$ cat src/rtl/xbar_return_arbiter.sv
// Return-path arbiter for one crossbar master: round-robin selection among slave
// return FIFOs whose head targets this master, with optional burst lock until RLAST.
module xbar_return_arbiter #(
  parameter int masters            = 2,
  parameter int slaves             = 2,
  parameter int i_am_master_number = 0,
  parameter int LOCK_ON_LAST       = 1,
  localparam int MW = $clog2(masters),
  localparam int SW = $clog2(slaves)
) (
  input  logic          ACLK,
  input  logic          ARESETn,
  input  logic          slave_fifo_empty  [0:slaves-1],
  input  logic [MW-1:0] slave_dest_master [0:slaves-1],
  input  logic          slave_front_last  [0:slaves-1],
  input  logic          master_fifo_full,
  output logic [SW-1:0] grant_slave_number,
  output logic          grant_valid,
  output logic          push_to_fifo,
  output logic          locked
);

  typedef enum logic {ST_IDLE, ST_LOCKED} state_t;

  state_t          r_state, w_state_next;
  logic [SW-1:0]   r_rr_ptr, w_rr_ptr_next;
  logic [SW-1:0]   r_lock_slave, w_lock_slave_next;
  logic [slaves-1:0] w_req;
  logic [SW-1:0]   w_cand [slaves];
  logic [SW-1:0]   w_rr_pick;
  logic [SW-1:0]   w_grant;
  logic            w_grant_valid;
  logic            w_xfer;
  logic            w_last;

  genvar gi;
  generate
    for (gi = 0; gi < slaves; gi++) begin : g_slave
      logic [SW:0] w_sum;
      assign w_req[gi] = ~slave_fifo_empty[gi] &
                         (slave_dest_master[gi] == MW'(i_am_master_number));
      // Candidate gi is offset gi+1 past rr_ptr; the extra bit keeps the wrap exact
      // for non-power-of-2 slave counts.
      assign w_sum       = {1'b0, r_rr_ptr} + (SW+1)'(gi + 1);
      assign w_cand[gi]  = (w_sum >= (SW+1)'(slaves)) ? SW'(w_sum - (SW+1)'(slaves))
                                                      : SW'(w_sum);
    end
  endgenerate

  // Walk candidates from farthest to nearest so the nearest requester wins.
  always_comb begin
    w_rr_pick = r_rr_ptr;
    for (int k = slaves - 1; k >= 0; k--) begin
      if (w_req[w_cand[k]]) w_rr_pick = w_cand[k];
    end
  end

  always_comb begin
    w_grant           = w_rr_pick;
    w_grant_valid     = |w_req;
    w_state_next      = r_state;
    w_rr_ptr_next     = r_rr_ptr;
    w_lock_slave_next = r_lock_slave;
    if (r_state == ST_LOCKED) begin
      w_grant       = r_lock_slave;
      w_grant_valid = w_req[r_lock_slave];
    end
    w_xfer = w_grant_valid & ~master_fifo_full;
    w_last = slave_front_last[w_grant];
    if (w_xfer) begin
      if (r_state == ST_LOCKED) begin
        if (w_last) begin
          w_state_next  = ST_IDLE;
          w_rr_ptr_next = r_lock_slave;
        end
      end else if ((LOCK_ON_LAST != 0) && !w_last) begin
        // First beat of a multi-beat burst: hold this slave, defer the pointer.
        w_state_next      = ST_LOCKED;
        w_lock_slave_next = w_grant;
      end else begin
        w_rr_ptr_next = w_grant;
      end
    end
  end

  always_ff @(posedge ACLK) begin
    if (!ARESETn) begin
      r_state      <= ST_IDLE;
      r_rr_ptr     <= SW'(slaves - 1);
      r_lock_slave <= '0;
    end else begin
      r_state      <= w_state_next;
      r_rr_ptr     <= w_rr_ptr_next;
      r_lock_slave <= w_lock_slave_next;
    end
  end

  assign grant_slave_number = ARESETn ? w_grant : '0;
  assign grant_valid        = ARESETn & w_grant_valid;
  assign push_to_fifo       = ARESETn & w_xfer;
  assign locked             = ARESETn & (r_state == ST_LOCKED);

endmodule

$ cat config.mk
export PLATFORM = ihp-sg13g2
export DESIGN_NAME = xbar_return_arbiter
export DESIGN_NICKNAME = d
export VERILOG_FILES = /design/src/rtl/xbar_return_arbiter.sv
export SDC_FILE = /design/constraint.sdc
export NUM_CORES = 1
export LEC_CHECK = 0
export ABC_AREA = 0
export ABC_CLOCK_PERIOD_IN_PS = 1200
export BUFFER_PORTS_ARGS = -buffer_cell sg13g2_buf_2
export CAP_MARGIN = 30
export CORE_AREA = 24 24 87 90
export DETAILED_ROUTE_END_ITERATION = 8
export DIE_AREA = 0 0 111 114
export SLEW_MARGIN = 20
export SYNTH_ARGS = -nofsm -noshare
export SYNTH_HDL_FRONTEND = slang
export SYNTH_SLANG_ARGS = --single-unit
$ cat constraint.sdc
create_clock -name ACLK -period 1.2 [get_ports ACLK]
set_input_delay 0.18 -clock ACLK [delete_from_list [all_inputs] [get_ports ACLK]]
set_output_delay 0.18 -clock ACLK [all_outputs]
set_load 0.01 [all_outputs]
$ cat ihp-sg13g2_excerpts/config.mk
# Excerpt of ihp-sg13g2/config.mk
# The design's config.mk overrides what is set with ?=.
export DONT_USE_CELLS += \
sg13g2_lgcp_1 \
sg13g2_sighold \
sg13g2_slgcp_1 \
sg13g2_dfrbp_2
export IO_PLACER_V ?= Metal2
export IO_PLACER_H ?= Metal3
export CORE_MARGIN ?= 17.5
export PLACE_DENSITY ?= 0.65
export MIN_ROUTING_LAYER    ?= Metal2
export MAX_ROUTING_LAYER    ?= Metal5
$ cat ihp-sg13g2_excerpts/tech.lef
# Excerpt of ihp-sg13g2/lef/sg13g2_tech.lef
LAYER Metal2
  TYPE ROUTING ;
  DIRECTION VERTICAL ;
  PITCH 0.48 ;
  WIDTH 0.20 ;
END Metal2
LAYER Metal3
  TYPE ROUTING ;
  DIRECTION HORIZONTAL ;
  PITCH 0.42 ;
  WIDTH 0.20 ;
END Metal3
LAYER Metal4
  TYPE ROUTING ;
  DIRECTION VERTICAL ;
  PITCH 0.48 ;
  WIDTH 0.20 ;
END Metal4
LAYER Metal5
  TYPE ROUTING ;
  DIRECTION HORIZONTAL ;
  PITCH 0.42 ;
  WIDTH 0.20 ;
END Metal5
# Excerpt of ihp-sg13g2/lef/sg13g2_stdcell.lef
SITE CoreSite
  CLASS CORE ;
  SIZE 0.48 BY 3.78 ;
END CoreSite
$ cat ihp-sg13g2_excerpts/setRC.tcl
# Excerpt of ihp-sg13g2/setRC.tcl
# Resistance in kohm and capacitance in pF, per um of wire. Final timing uses extracted values instead.
set_layer_rc -layer Metal2 -resistance 2.53519E-03 -capacitance 1.69121E-04
set_layer_rc -layer Metal3 -resistance 1.54329E-03 -capacitance 1.82832E-04
set_layer_rc -layer Metal4 -resistance 6.31424E-04 -capacitance 1.66454E-04
set_layer_rc -layer Metal5 -resistance 6.84051E-04 -capacitance 8.57431E-05
set_wire_rc -signal -resistance 2.07259E-03 -capacitance 1.73072E-04
set_wire_rc -clock -resistance 2.48603E-03 -capacitance 1.44812E-04
$ cat ihp-sg13g2_excerpts/cells.lib
/* Parts of the Liberty data used for synthesis and timing (excerpt, values as in the source). It
   holds, for a selection of cell families, the type with the most instances after synthesis of the
   first run. It also covers part of the worst setup path after layout of the first run. Delay
   tables are given for some arcs of that path, cut to the rows and columns near its slews and
   loads. Where several tables fit an arc's edges, the slowest sets its delay; tables that set no
   delay on this path are left out. The other tables are samples, cut to their first index points.
   Everything else is left out. */
/* ihp-sg13g2/lib/sg13g2_stdcell_typ_1p20V_25C.lib */
library (sg13g2_stdcell_typ_1p20V_25C) {
  delay_model : table_lookup;
  capacitive_load_unit (1,pf);
  leakage_power_unit : "1pW";
  time_unit : "1ns";
  voltage_unit : "1V";
  nom_temperature : 25;
  nom_voltage : 1.2;
  operating_conditions (sg13g2_stdcell_typ_1p20V_25C) {
    process : 1;
    temperature : 25;
    voltage : 1.2;
  }
  lu_table_template (TIMING_DELAY_7x7ds1) {
    variable_1 : input_net_transition;
    variable_2 : total_output_net_capacitance;
  }
  power_lut_template (passive_POWER_7x1ds1) {
    variable_1 : input_transition_time;
  }
  cell (sg13g2_a21oi_1) {
    area : 9.072;
    cell_leakage_power : 114.477;
    pin (Y) {
      direction : "output";
      function : "!((A1*A2)+B1)";
    }
    pin (A1) {
      direction : "input";
      capacitance : 0.00301392;
    }
    pin (A2) {
      direction : "input";
      capacitance : 0.00304949;
    }
    pin (B1) {
      direction : "input";
      capacitance : 0.00287829;
    }
  }
  cell (sg13g2_a22oi_1) {
    area : 10.8486;
    pin (Y) {
      direction : "output";
      function : "!((A1*A2)+(B1*B2))";
      timing () {
        related_pin : "A2";
        timing_sense : negative_unate;
        timing_type : combinational;
        when : "(A1 * B1)";
        cell_fall (TIMING_DELAY_7x7ds1) {
          index_1 ("0.0186, 0.0966, 0.174");
          index_2 ("0.001, 0.0234");
          values ( \
            "0.0483823, 0.143352", \
            "0.0785711, 0.180684", \
            "0.0991092, 0.213344" \
          );
        }
      }
    }
    pin (A1) {
      direction : "input";
      capacitance : 0.00310361;
    }
    pin (A2) {
      direction : "input";
      capacitance : 0.00309569;
    }
    pin (B1) {
      direction : "input";
      capacitance : 0.00303787;
    }
    pin (B2) {
      direction : "input";
      capacitance : 0.00301539;
    }
  }
  cell (sg13g2_and2_1) {
    area : 9.072;
    cell_leakage_power : 137.61;
    pin (X) {
      direction : "output";
      function : "(A*B)";
    }
    pin (A) {
      direction : "input";
      capacitance : 0.00254256;
    }
    pin (B) {
      direction : "input";
      capacitance : 0.00253612;
    }
  }
  cell (sg13g2_and2_2) {
    area : 10.8864;
    pin (X) {
      direction : "output";
      function : "(A*B)";
      timing () {
        related_pin : "A";
        timing_sense : positive_unate;
        timing_type : combinational;
        cell_fall (TIMING_DELAY_7x7ds1) {
          index_1 ("0.0186, 0.0966, 0.174, 0.3294");
          index_2 ("0.001, 0.0468, 0.078");
          values ( \
            "0.0697202, 0.133796, 0.169138", \
            "0.107872, 0.173003, 0.208541", \
            "0.134047, 0.201221, 0.236696", \
            "0.172151, 0.244054, 0.279942" \
          );
        }
      }
    }
    pin (A) {
      direction : "input";
      capacitance : 0.00253864;
    }
    pin (B) {
      direction : "input";
      capacitance : 0.00255322;
    }
  }
  cell (sg13g2_dfrbpq_1) {
    area : 48.9888;
    cell_leakage_power : 510.516;
    pin (Q) {
      direction : "output";
      function : "IQ";
      timing () {
        related_pin : "CLK";
        timing_sense : non_unate;
        timing_type : rising_edge;
        cell_rise (TIMING_DELAY_7x7ds1) {
          index_1 ("0.0186, 0.0966");
          index_2 ("0.001, 0.0234");
          values ( \
            "0.156312, 0.221556", \
            "0.193883, 0.259702" \
          );
        }
      }
    }
    pin (CLK) {
      direction : "input";
      capacitance : 0.00276968;
      internal_power () {
        rise_power (passive_POWER_7x1ds1) {
          index_1 ("0.0186, 0.0966, 0.174");
          values ( \
            "0.0110468, 0.0106605, 0.0106869" \
          );
        }
      }
    }
    pin (D) {
      direction : "input";
      capacitance : 0.00141962;
    }
    pin (RESET_B) {
      direction : "input";
      capacitance : 0.00508666;
    }
    ff (IQ,IQN) {
      clear : "RESET_B'";
      clocked_on : "CLK";
      next_state : "D";
    }
  }
  cell (sg13g2_nand2_2) {
    area : 10.8864;
    pin (Y) {
      direction : "output";
      function : "!(A*B)";
      timing () {
        related_pin : "B";
        timing_sense : negative_unate;
        timing_type : combinational;
        cell_rise (TIMING_DELAY_7x7ds1) {
          index_1 ("0.0186, 0.0966");
          index_2 ("0.001, 0.0468, 0.078");
          values ( \
            "0.0246127, 0.0903247, 0.133784", \
            "0.0487727, 0.133504, 0.17829" \
          );
        }
      }
    }
    pin (A) {
      direction : "input";
      capacitance : 0.00559162;
    }
    pin (B) {
      direction : "input";
      capacitance : 0.00571313;
    }
  }
}
* The excerpt's cells in the synthesized netlist of the first run
** Instances and area
- a21oi_1 :: count 4, area of all instances 36.3 sq um
- dfrbpq_1 :: count 3, area of all instances 147.0 sq um
- and2_1 :: count 3, area of all instances 27.2 sq um
- and2_2 :: count 1, area of all instances 10.9 sq um
- nand2_2 :: count 1, area of all instances 10.9 sq um
- a22oi_1 :: count 1, area of all instances 10.8 sq um
- types not in the excerpt (13) :: count 22, area of all instances 208.7 sq um
- all cells :: count 35, area of all instances 451.7 sq um

* Worst setup path after layout of the first run, arc by arc
With extracted wires. A load is pins plus wire; the timer also models wire resistance, so a delay can differ from the table's value at that load.
** Launch
- Path kind :: register -> output
- Launch clock arrival :: 0.1314 ns
** Arcs
- dfrbpq_1 :: timing arc CLK->Q, transitions rise->rise, wire delay to the input 0.0000 ns, input slew 0.0281 ns, output load 0.0196 pF, cell delay 0.2151 ns
- nor2b_1 :: timing arc B_N->Y, transitions rise->rise, wire delay to the input 0.0001 ns, input slew 0.0871 ns, output load 0.0119 pF, cell delay 0.1651 ns
- a22oi_1 :: timing arc A2->Y, transitions rise->fall, wire delay to the input 0.0001 ns, input slew 0.1171 ns, output load 0.0142 pF, cell delay 0.1460 ns
- and2_2 :: timing arc A->X, transitions fall->fall, wire delay to the input 0.0002 ns, input slew 0.1102 ns, output load 0.0135 pF, cell delay 0.1302 ns
- nand2_2 :: timing arc B->Y, transitions fall->rise, wire delay to the input 0.0002 ns, input slew 0.0370 ns, output load 0.0090 pF, cell delay 0.0426 ns
- inv_1 :: timing arc A->Y, transitions rise->fall, wire delay to the input 0.0001 ns, input slew 0.0341 ns, output load 0.0033 pF, cell delay 0.0297 ns
- buf_2 :: timing arc A->X, transitions fall->fall, wire delay to the input 0.0000 ns, input slew 0.0193 ns, output load 0.0142 pF, cell delay 0.0790 ns
** End of the path
- Data arrival time :: 0.9400 ns
- Required time :: 1.0200 ns
- Setup slack :: 0.0800 ns

==> metrics, run 1 <==
Clock Skews=0.000706 ns; Area after DPL=~580 um^2; largest net degree at the start of global routing=6; Global Route Usage Sum=1.68%; final std cell area, no fill=between 600 and 700 um^2; Die Width=approximately 110 um; Compound-Gate Fraction of Synth Area=between 20% and 30%; xor/xnor share of the synthesized area=0%; largest family of logic cells by synthesized area=simple AND/OR/NAND/NOR gates; Period minus WS final=between 1 and 1.5 ns; CTS H-tree lvls=1; startpoint of the worst register-to-register path=r_rr_ptr; Clock Root Buffer=buf_2; Synth-to-Final Area Change=34.5%; fin nets=63; Antenna diodes=0; Tap Count=0; status=complete, no violations; Finish-stage setup viols=0; CTS buffer count=3; Core Area=3800 um^2; CP Capture Type=primary output; Port Buf Inserts=12; wl on Metal2=630 um; Lkg Pwr=about 0.2 uW; Avg Cell Area, Syn=between 10 and 15 um^2; fin util=about 16%; total gr overflow=0; io pins=13; Synth Warn #=1; post-synth top area cell=dfrbpq_1; WL Metal4=0 um; share of cells above drive strength 1=between 30% and 40%; worst slew margin relative to its limit=~94%; highest routed layer=Metal3; crit path kind=flip-flop to primary output; crit path from=r_state; pwr dens=around 470 nW/um^2; Worst Path Max Fanout=5; critical path endpoint=push_to_fifo; WP data required=about 1.0 ns; antenna violations before repair=0; DIE AREA=~13000 um^2; DRC violations left=0; cell area after synthesis=~450 um^2; RSZ-0062 raised after global routing=no; max-fanout violation count=0; initial DRC count=36; setup TNS=0 ns; global-route wire length before repair=roughly 2200 um; CTS sink cnt=3; via count=approximately 290; worst skew pair latency=approximately 0.13 ns; Reg2Reg Capture Point=r_state; reg-to-reg setup timing slack=about 0.27 ns; WP data arrival=between 0.9 and 1 ns; simple-gate share of the synthesized area=a little over a third; top cells by area, synth=dfrbpq_1 (33%), a21oi_1 (8.0%), a21oi_2 (6.4%), and2_1 (6.0%), nand2b_1 (6.0%); CP startpoint kind=flip-flop; WL Metal3=about 650 um; Yosys reg bits=3; GP Congestion=between 0.5 and 0.6; drt pass-1 iters=2; CTS tree=done; library cells used by synthesis=19; vias in the first global route=345; cts hold-fix bufs=0; WL/cell=about 24 um; final slew viol count=0; mux contribution to synthesized area=about 4.0%; Yosys top cell area share=~33%; via density per instance=about 5.4; Die H=approximately 110 um; Resized Gates After CTS=0; total length of routed wires=1280 um; clk slew on worst S/H paths=about 0.03 ns; number of post-CTS setup repair buffers=0; ANT nets after route=0; sequential-to-total area share from yosys stat=32.5%; number of core rows=16; final period utilization=between 90% and 100%; Post-Synthesis Cells=35; initial core utilization=11.9%; post-detail-place hpwl=approximately 1100 um; Final Hold Viols=0; peak supply drop=0.00267 V; Worst-Margin Slew=around 0.16 ns; r2r worst-path depth=5; Max Fclk=between 800 and 900 MHz; hold crit path type=input pin to flip-flop; MaxCap Viol Count=0; Bufs on Longest Clock Path=2
==> power by group <==
part	internal [uW]	switching, uW
registers	141	5.13
clock network	51.1	29.5
logic	30.1	30.9
==> cells by family (layout without fill, tap and decap cells) <==
| family | after synthesis | in the layout |
|---|---|---|
| mux | 1 | 1 |
| other cells | 1 | 3 |
| flops | 3 | 3 |
| compound gates | 10 | 10 |
| buf+inv | 3 | 19 |
| simple gates | 17 | 17 |
==> cell usage after synthesis <==
library cell  n
tiehi         1
nand2_2       1
nand3_1       1
a21oi_1       4
nor2_1        2
nand2b_1      3
nor3_1        1
and2_2        1
dfrbpq_1      3
a22oi_1       1
mux2_1        1
or2_2         1
o21ai_1       3
nor4_1        2
or2_1         1
and2_1        3
nor2b_1       1
a21oi_2       2
inv_1         3
==> area by class of cell <==
| cell class | count | area, um^2 |
|---|---|---|
| Fill cell | 296 | 3200 |
| Multi-Input combinational cell | 28 | 281 |
| Sequential cell | 3 | 147 |
| Timing Repair Buffer | 12 | 109 |
| Clock buffer | 3 | 27.2 |
| Tie cell | 3 | 21.8 |
| Inverter | 3 | 16.3 |
| Clock inverter | 1 | 5.44 |
==> layer usage <==
metal,up-vias,GRT usage (%)
Metal5,-,0
Metal4,0,0
Metal3,0,3.01
Metal2,132,3.82
Metal1,154,-
==> worst max-delay path: stages, from the launching register on <==
cell      delay, ns
dfrbpq_1       0.22
nor2b_1        0.17
a22oi_1        0.15
and2_2         0.13
nand2_2        0.04
inv_1          0.03
buf_2          0.08
==> registers in the layout, summed over array words and instances (netlist names) <==
name,count
r_state,1
r_rr_ptr,1
r_lock_slave,1
==> how the worst min path moves through the flow <==
stage	startpoint	endpoint	slack [ns]	depth (start not counted)
after floorplan	ARESETn	r_rr_ptr	0.25	1
after global routing	ARESETn	r_rr_ptr	0.21	2
final	ARESETn	r_rr_ptr	0.21	2
after CTS	ARESETn	r_rr_ptr	0.20	2
after detailed placement	r_lock_slave	r_lock_slave	0.34	2
after global placement	r_lock_slave	r_lock_slave	0.32	2
==> metrics by stage <==
stage / std cells / total power [uW] / hold slack [ns] / setup slack (ns)
floorplan: 37 / 182 / 0.245 / 0.351
global placement: 49 / 206 / 0.321 / 0.194
CTS: 53 / 292 / 0.197 / 0.0876
detailed placement: 49 / 208 / 0.339 / 0.147
global route: 53 / 312 / 0.209 / 0.000608
finish: 53 / 288 / 0.205 / 0.0800
==> cells in the final DEF (no fill, tap or decap), drive strengths merged <==
master  count
nand2       1
nor2        2
nor2b       1
tiehi       3
nand3       1
buf        15
nor3        1
a21oi       6
nor4        2
and2        4
inv         4
nand2b      3
o21ai       3
mux2        1
dfrbpq      3
or2         2
a22oi       1
(Power assumes the default switching activity.)
==> run 2, diff against run 1 <==
==> constraint.sdc (replaced) <==
create_clock -name ACLK -period 1.2 [get_ports ACLK]
set_input_delay 0 -clock ACLK [delete_from_list [all_inputs] [get_ports ACLK]]
set_output_delay 0 -clock ACLK [all_outputs]
set_load 0.01 [all_outputs]
==> run 2 against run 1 <==
Total power barely moved; sequential share of layout area did not move; highest routed layer is now Metal4; critical path depth fell by 1; worst setup slack improved by 0.20 ns; clock skew rose by 0.00053 ns; cell count did not move; largest cell class unchanged; utilization did not move; die area did not move; flip-flop and latch count did not move; via count fell by 4.9%; combinational power fell by 2%.
==> metrics, run 2 (synthesis results as in run 1) <==
status=complete, no violations (unchanged); pre-CTS WS=0.293 ns (was 0.147 ns); Psw=65.8 uW (was 65.5 uW); pwr dens=474 nW/um^2 (about the same); Clock Root Buffer=buf_2 (unchanged); final slew viol count=0 (unchanged); Sw Ratio=22.8% (was 22.7%); clk slew on worst S/H paths=0.03 ns (about the same); DIE AREA=12700 um^2 (unchanged); GP Congestion=0.519 (was 0.526); Global Route Usage Sum=1.50% (was 1.68%); Lkg Pwr=0.199 uW (about the same); final non-filler cell total=53 (unchanged); hold crit path type=input pin to flip-flop (unchanged); Setup WS post-layout=0.277 ns (was 0.0800 ns); Finish-stage setup viols=0 (unchanged); total length of routed wires=1200 um (was 1280 um); Port Buf Inserts=12 (unchanged); critical path's top delay family=compound AO/OA/AOI/OAI gates (was simple AND/OR/NAND/NOR gates); most common cell after layout, fill and taps aside=buf_2 (unchanged); worst skew pair latency=0.13 ns (about the same); CP startpoint kind=flip-flop (unchanged); Die H=114 um (unchanged); RSZ-0062 raised after global routing=no (unchanged); WP data arrival=0.93 ns (was 0.94 ns); number of core rows=16 (unchanged); via count=272 (was 286); Comb power frac=20.7% (was 21.2%); antenna violations before repair=0 (unchanged); Buf/Inv on CP=0 (was 2); sequential power share=50.7% (was 50.8%); initial DRC count=30 (was 36); total gr overflow=0 (unchanged); reg-to-reg setup timing slack=0.28 ns (was 0.27 ns); setup TNS=0 ns (unchanged); fin nets=63 (unchanged); cts hold-fix bufs=0 (unchanged); drt pass-1 iters=2 (unchanged); Worst Path Max Fanout=4 (was 5); max-fanout violation count=0 (unchanged); number of post-CTS setup repair buffers=0 (unchanged); power share of the clock group=28.7% (was 28.0%); peak supply drop=0.00141 V (was 0.00267 V); MaxCap Viol Count=0 (unchanged); fillcell total=296 (unchanged); CP Capture Type=flip-flop (was primary output); CTS sink cnt=3 (unchanged); Bufs on Longest Clock Path=2 (unchanged); io pins=13 (unchanged); CTS tree=done (unchanged); DP Cell Count=49 (unchanged); internal power=222 uW (about the same); WP data required=1.21 ns (was 1.02 ns); Die Width=111 um (unchanged); WL/cell=22.7 um (was 24.1 um); Power, Total=288 uW (about the same); Clock Skews=0.00123 ns (was 0.000706 ns); most frequent cells in the layout=buf_2 (15), inv_1 (4), a21oi_1 (4) (unchanged); final period utilization=76.9% (was 93.3%); Synth-to-Final Area Change=34.5% (unchanged); Max Fclk=1080 MHz (was 893 MHz); DRC violations left=0 (unchanged); via density per instance=5.13 (was 5.40); worst slew margin relative to its limit=94.3% (was 93.8%); Antenna diodes=0 (unchanged); Worst path max stage delay=0.21 ns (was 0.22 ns); critical path's most frequent cell=a21oi_2; post-detail-place hpwl=1050 um (was 1090 um); slowest CP cell=dfrbpq_1 (unchanged); ANT nets after route=0 (unchanged); largest net degree at the start of global routing=6 (unchanged); Resized Gates After CTS=0 (unchanged); Worst-Margin Slew=0.144 ns (was 0.157 ns); initial core utilization=11.9% (unchanged); vias in the first global route=312 (was 345); CTS buffer count=3 (unchanged); largest registers=r_lock_slave: 1 flops, r_rr_ptr: 1 flops, r_state: 1 flops (unchanged); share of cells above drive strength 1=37.7% (unchanged); CTS H-tree lvls=1 (unchanged); Final Hold Viols=0 (unchanged); crit path kind=flip-flop to flip-flop (was flip-flop to primary output); Core Area=3800 um^2 (unchanged); fin util=16.0% (unchanged); global-route wire length before repair=1860 um (was 2170 um); Period minus WS final=0.923 ns (was 1.12 ns); crit path cell chain=nor3_1 > a21oi_2 > a21oi_2 > mux2_1 > o21ai_1 (was nor2b_1 > a22oi_1 > and2_2 > nand2_2 > inv_1 > buf_2); Tap Count=0 (unchanged)
-- run 2: cell counts in the layout (fill, tap and decap cells not counted) --
No cell type changed its count.
-- run 2: routing by layer --
metal	track usage [%]	vias up	wire length (um)	part of all wire, %
Metal5	0	-	0	0
Metal4	0	0	2	0.17
Metal3	2.76	2	612	51
Metal2	3.28	116	588	49
Metal1	-	154	-	-
-- run 2: path summary, 6_finish.rpt --
path | startpoint | to | depth (start not counted)
worst max register to register | r_rr_ptr | r_state | 5
worst min register to register | r_lock_slave | r_lock_slave | 2
worst min-delay path | ARESETn | r_rr_ptr | 2
worst max-delay path | r_rr_ptr | r_state | 5
-- run 2: cell type report --
cell class                      count  area (um^2)  share of cell area, %
Inverter                            3         16.3                   2.69
Timing Repair Buffer               12          109                   17.9
Sequential cell                     3          147                   24.2
Clock inverter                      1         5.44                  0.896
Tie cell                            3         21.8                   3.58
Clock buffer                        3         27.2                   4.48
Multi-Input combinational cell     28          281                   46.3
-- run 2: power groups by stage --
stage | clock (uW) | combinational (uW) | sequential, uW
2_1_floorplan | 0 | 36.3 | 146
3_3_place_gp | 0 | 58.3 | 147
3_5_place_dp | 0 | 59.3 | 147
4_1_cts | 87.1 | 59.5 | 146
5_1_grt | 96.7 | 66.8 | 147
6_report | 82.6 | 59.7 | 146
-- run 2: stage by stage --
step | hold WS, ns | area (um^2)
after CTS | 0.0260 | 608
after floorplan | 0.0642 | 466
after detailed placement | 0.176 | 575
final | 0.0330 | 608
after global routing | 0.0382 | 608
after global placement | 0.162 | 575
==> run 3, diff against run 2 <==
--- a/config.mk
+++ b/config.mk
@@ -6,7 +6,7 @@
 export NUM_CORES = 1
 export LEC_CHECK = 0
 export ABC_AREA = 0
-export ABC_CLOCK_PERIOD_IN_PS = 1200
+export ABC_CLOCK_PERIOD_IN_PS = 900
 export BUFFER_PORTS_ARGS = -buffer_cell sg13g2_buf_2
 export CAP_MARGIN = 30
 export CORE_AREA = 24 24 87 90
==> constraint.sdc (replaced) <==
create_clock -name ACLK -period 0.9 [get_ports ACLK]
set_input_delay 0 -clock ACLK [delete_from_list [all_inputs] [get_ports ACLK]]
set_output_delay 0 -clock ACLK [all_outputs]
set_load 0.01 [all_outputs]
==> run 3 against run 2 <==
Die area stayed put; first-iteration DRC count rose by 30%; sequential power up 34%; critical path depth grew 1; critical path type is now flip-flop to primary output; largest cell class unchanged; sequential share of layout area shrank 1.7 points; clock skew up 0.0083 ns; global-route usage grew 0.13 points; utilization grew 1.6 points; cell count up 11%; via count increased by 11%; clock power grew 43%.
==> metrics, run 3 (synthesis results as in run 1) <==
Clock Skews=0.00952 ns (was 0.00123 ns); worst skew pair latency=0.14 ns (was 0.13 ns); hold crit path type=input pin to flip-flop (unchanged); Global Route Usage Sum=1.63% (was 1.50%); via count=302 (was 272); Worst Path Max Fanout=4 (unchanged); Worst path max stage delay=0.19 ns (was 0.21 ns); most frequent cells in the layout=buf_2 (17), inv_1 (4), a21oi_1 (4), buf_1 (4) (was buf_2 (15), inv_1 (4), a21oi_1 (4)); clk slew on worst S/H paths=0.04 ns (was 0.03 ns); total gr overflow=0 (unchanged); DIE AREA=12700 um^2 (unchanged); WL/cell=21.8 um (was 22.7 um); crit path kind=flip-flop to primary output (was flip-flop to flip-flop); Final Hold Viols=0 (unchanged); antenna violations before repair=0 (unchanged); initial DRC count=39 (was 30); number of core rows=16 (unchanged); largest net degree at the start of global routing=6 (unchanged); total length of routed wires=1290 um (was 1200 um); io pins=13 (unchanged); fin util=17.6% (was 16.0%); CTS tree=done (unchanged); initial core utilization=11.9% (unchanged); worst slew margin relative to its limit=94.0% (was 94.3%); post-detail-place hpwl=1040 um (was 1050 um); CP startpoint kind=flip-flop (unchanged); crit path cell chain=nor2b_2 > a22oi_1 > and2_2 > nand2_2 > inv_1 > buf_2 (was nor3_1 > a21oi_2 > a21oi_2 > mux2_1 > o21ai_1); Buf/Inv on CP=2 (was 0); pwr dens=604 nW/um^2 (was 474 nW/um^2); critical path's top delay family=simple AND/OR/NAND/NOR gates (was compound AO/OA/AOI/OAI gates); status=complete, no violations (unchanged); CP Capture Type=primary output (was flip-flop); most common cell after layout, fill and taps aside=buf_2 (unchanged); Die Width=111 um (unchanged); Core Area=3800 um^2 (unchanged); Die H=114 um (unchanged); MaxCap Viol Count=0 (unchanged); Tap Count=0 (unchanged); ANT nets after route=0 (unchanged); Lkg Pwr=0.197 uW (was 0.199 uW); Antenna diodes=0 (unchanged); Period minus WS final=about 0.86 ns; setup TNS=0 ns (unchanged); final slew viol count=0 (unchanged); global-route wire length before repair=1990 um (was 1860 um); vias in the first global route=323 (was 312); Max Fclk=about 1200 MHz; Clock Root Buffer=buf_2 (unchanged); Synth-to-Final Area Change=48.2% (was 34.5%); CTS buffer count=3 (unchanged); WP data arrival=0.86 ns (was 0.93 ns); GP Congestion=0.519 (unchanged); peak supply drop=0.00219 V (was 0.00141 V); CTS sink cnt=3 (unchanged); Bufs on Longest Clock Path=2 (unchanged); fin nets=69 (was 63); via density per instance=5.12 (was 5.13); DRC violations left=0 (unchanged); final period utilization=95.9%; CTS H-tree lvls=1 (unchanged); Finish-stage setup viols=0 (unchanged); Worst-Margin Slew=0.150 ns (was 0.144 ns); drt pass-1 iters=2 (unchanged); Port Buf Inserts=12 (unchanged); max-fanout violation count=0 (unchanged); WP data required=0.90 ns (was 1.21 ns); largest registers=r_lock_slave: 1 flops, r_rr_ptr: 1 flops, r_state: 1 flops (unchanged); slowest CP cell=dfrbpq_2 (was dfrbpq_1); share of cells above drive strength 1=44.1% (was 37.7%)
## run 3: cell count changes in the layout (fill, tap and decap cells not counted), sizes merged
cell and change:
buf +6
## run 3: power by group
group          internal, uW  switching, uW
clock                  68.4           49.1
sequential              190           5.39
combinational          48.0           43.4
## run 3: routing by layer
metal	vias to the layer above	GRT usage (%)	routed length, um
Metal3	4	2.70	634
Metal5	-	0	0
Metal1	167	-	-
Metal4	0	0	3
Metal2	131	3.97	648
## run 3: cell type report
type	count	area (um^2)
Clock buffer	3	27.2
Sequential cell	3	151
Multi-Input combinational cell	28	292
Fill cell	291	3130
Tie cell	3	21.8
Timing Repair Buffer	18	156
Inverter	3	16.3
Clock inverter	1	5.44
## run 3: path summary, 6_finish.rpt
path / startpoint / to / slack, ns / depth (start not counted)
setup / recovery: r_state / push_to_fifo / 0.04 / 6
hold / removal: ARESETn / r_rr_ptr / 0.01 / 2
setup reg to reg: r_state / r_state / 0.06 / 5
hold reg to reg: r_lock_slave / r_lock_slave / 0.33 / 2
## run 3: metrics by stage
step | setup slack, ns | total power, uW | instance area, um^2 | hold WS (ns) | instances
global placement | 0.0224 | 278 | 590 | 0.164 | 51
finish | 0.0366 | 404 | 670 | 0.0147 | 59
global route | -0.00877 | 433 | 670 | 0.0135 | 59
floorplan | 0.0718 | 243 | 466 | 0.0642 | 37
detailed placement | 0.0210 | 278 | 590 | 0.171 | 51
CTS | 0.00524 | 399 | 626 | 0.0129 | 55
## run 3: timing repair
item / CTS / global route
pin swaps: 2 / 6
hold buffers: 0 / 0
gates resized for setup: 1 / 5
endpoints found under the setup margin: 1 / 5
setup buffers: 0 / 4
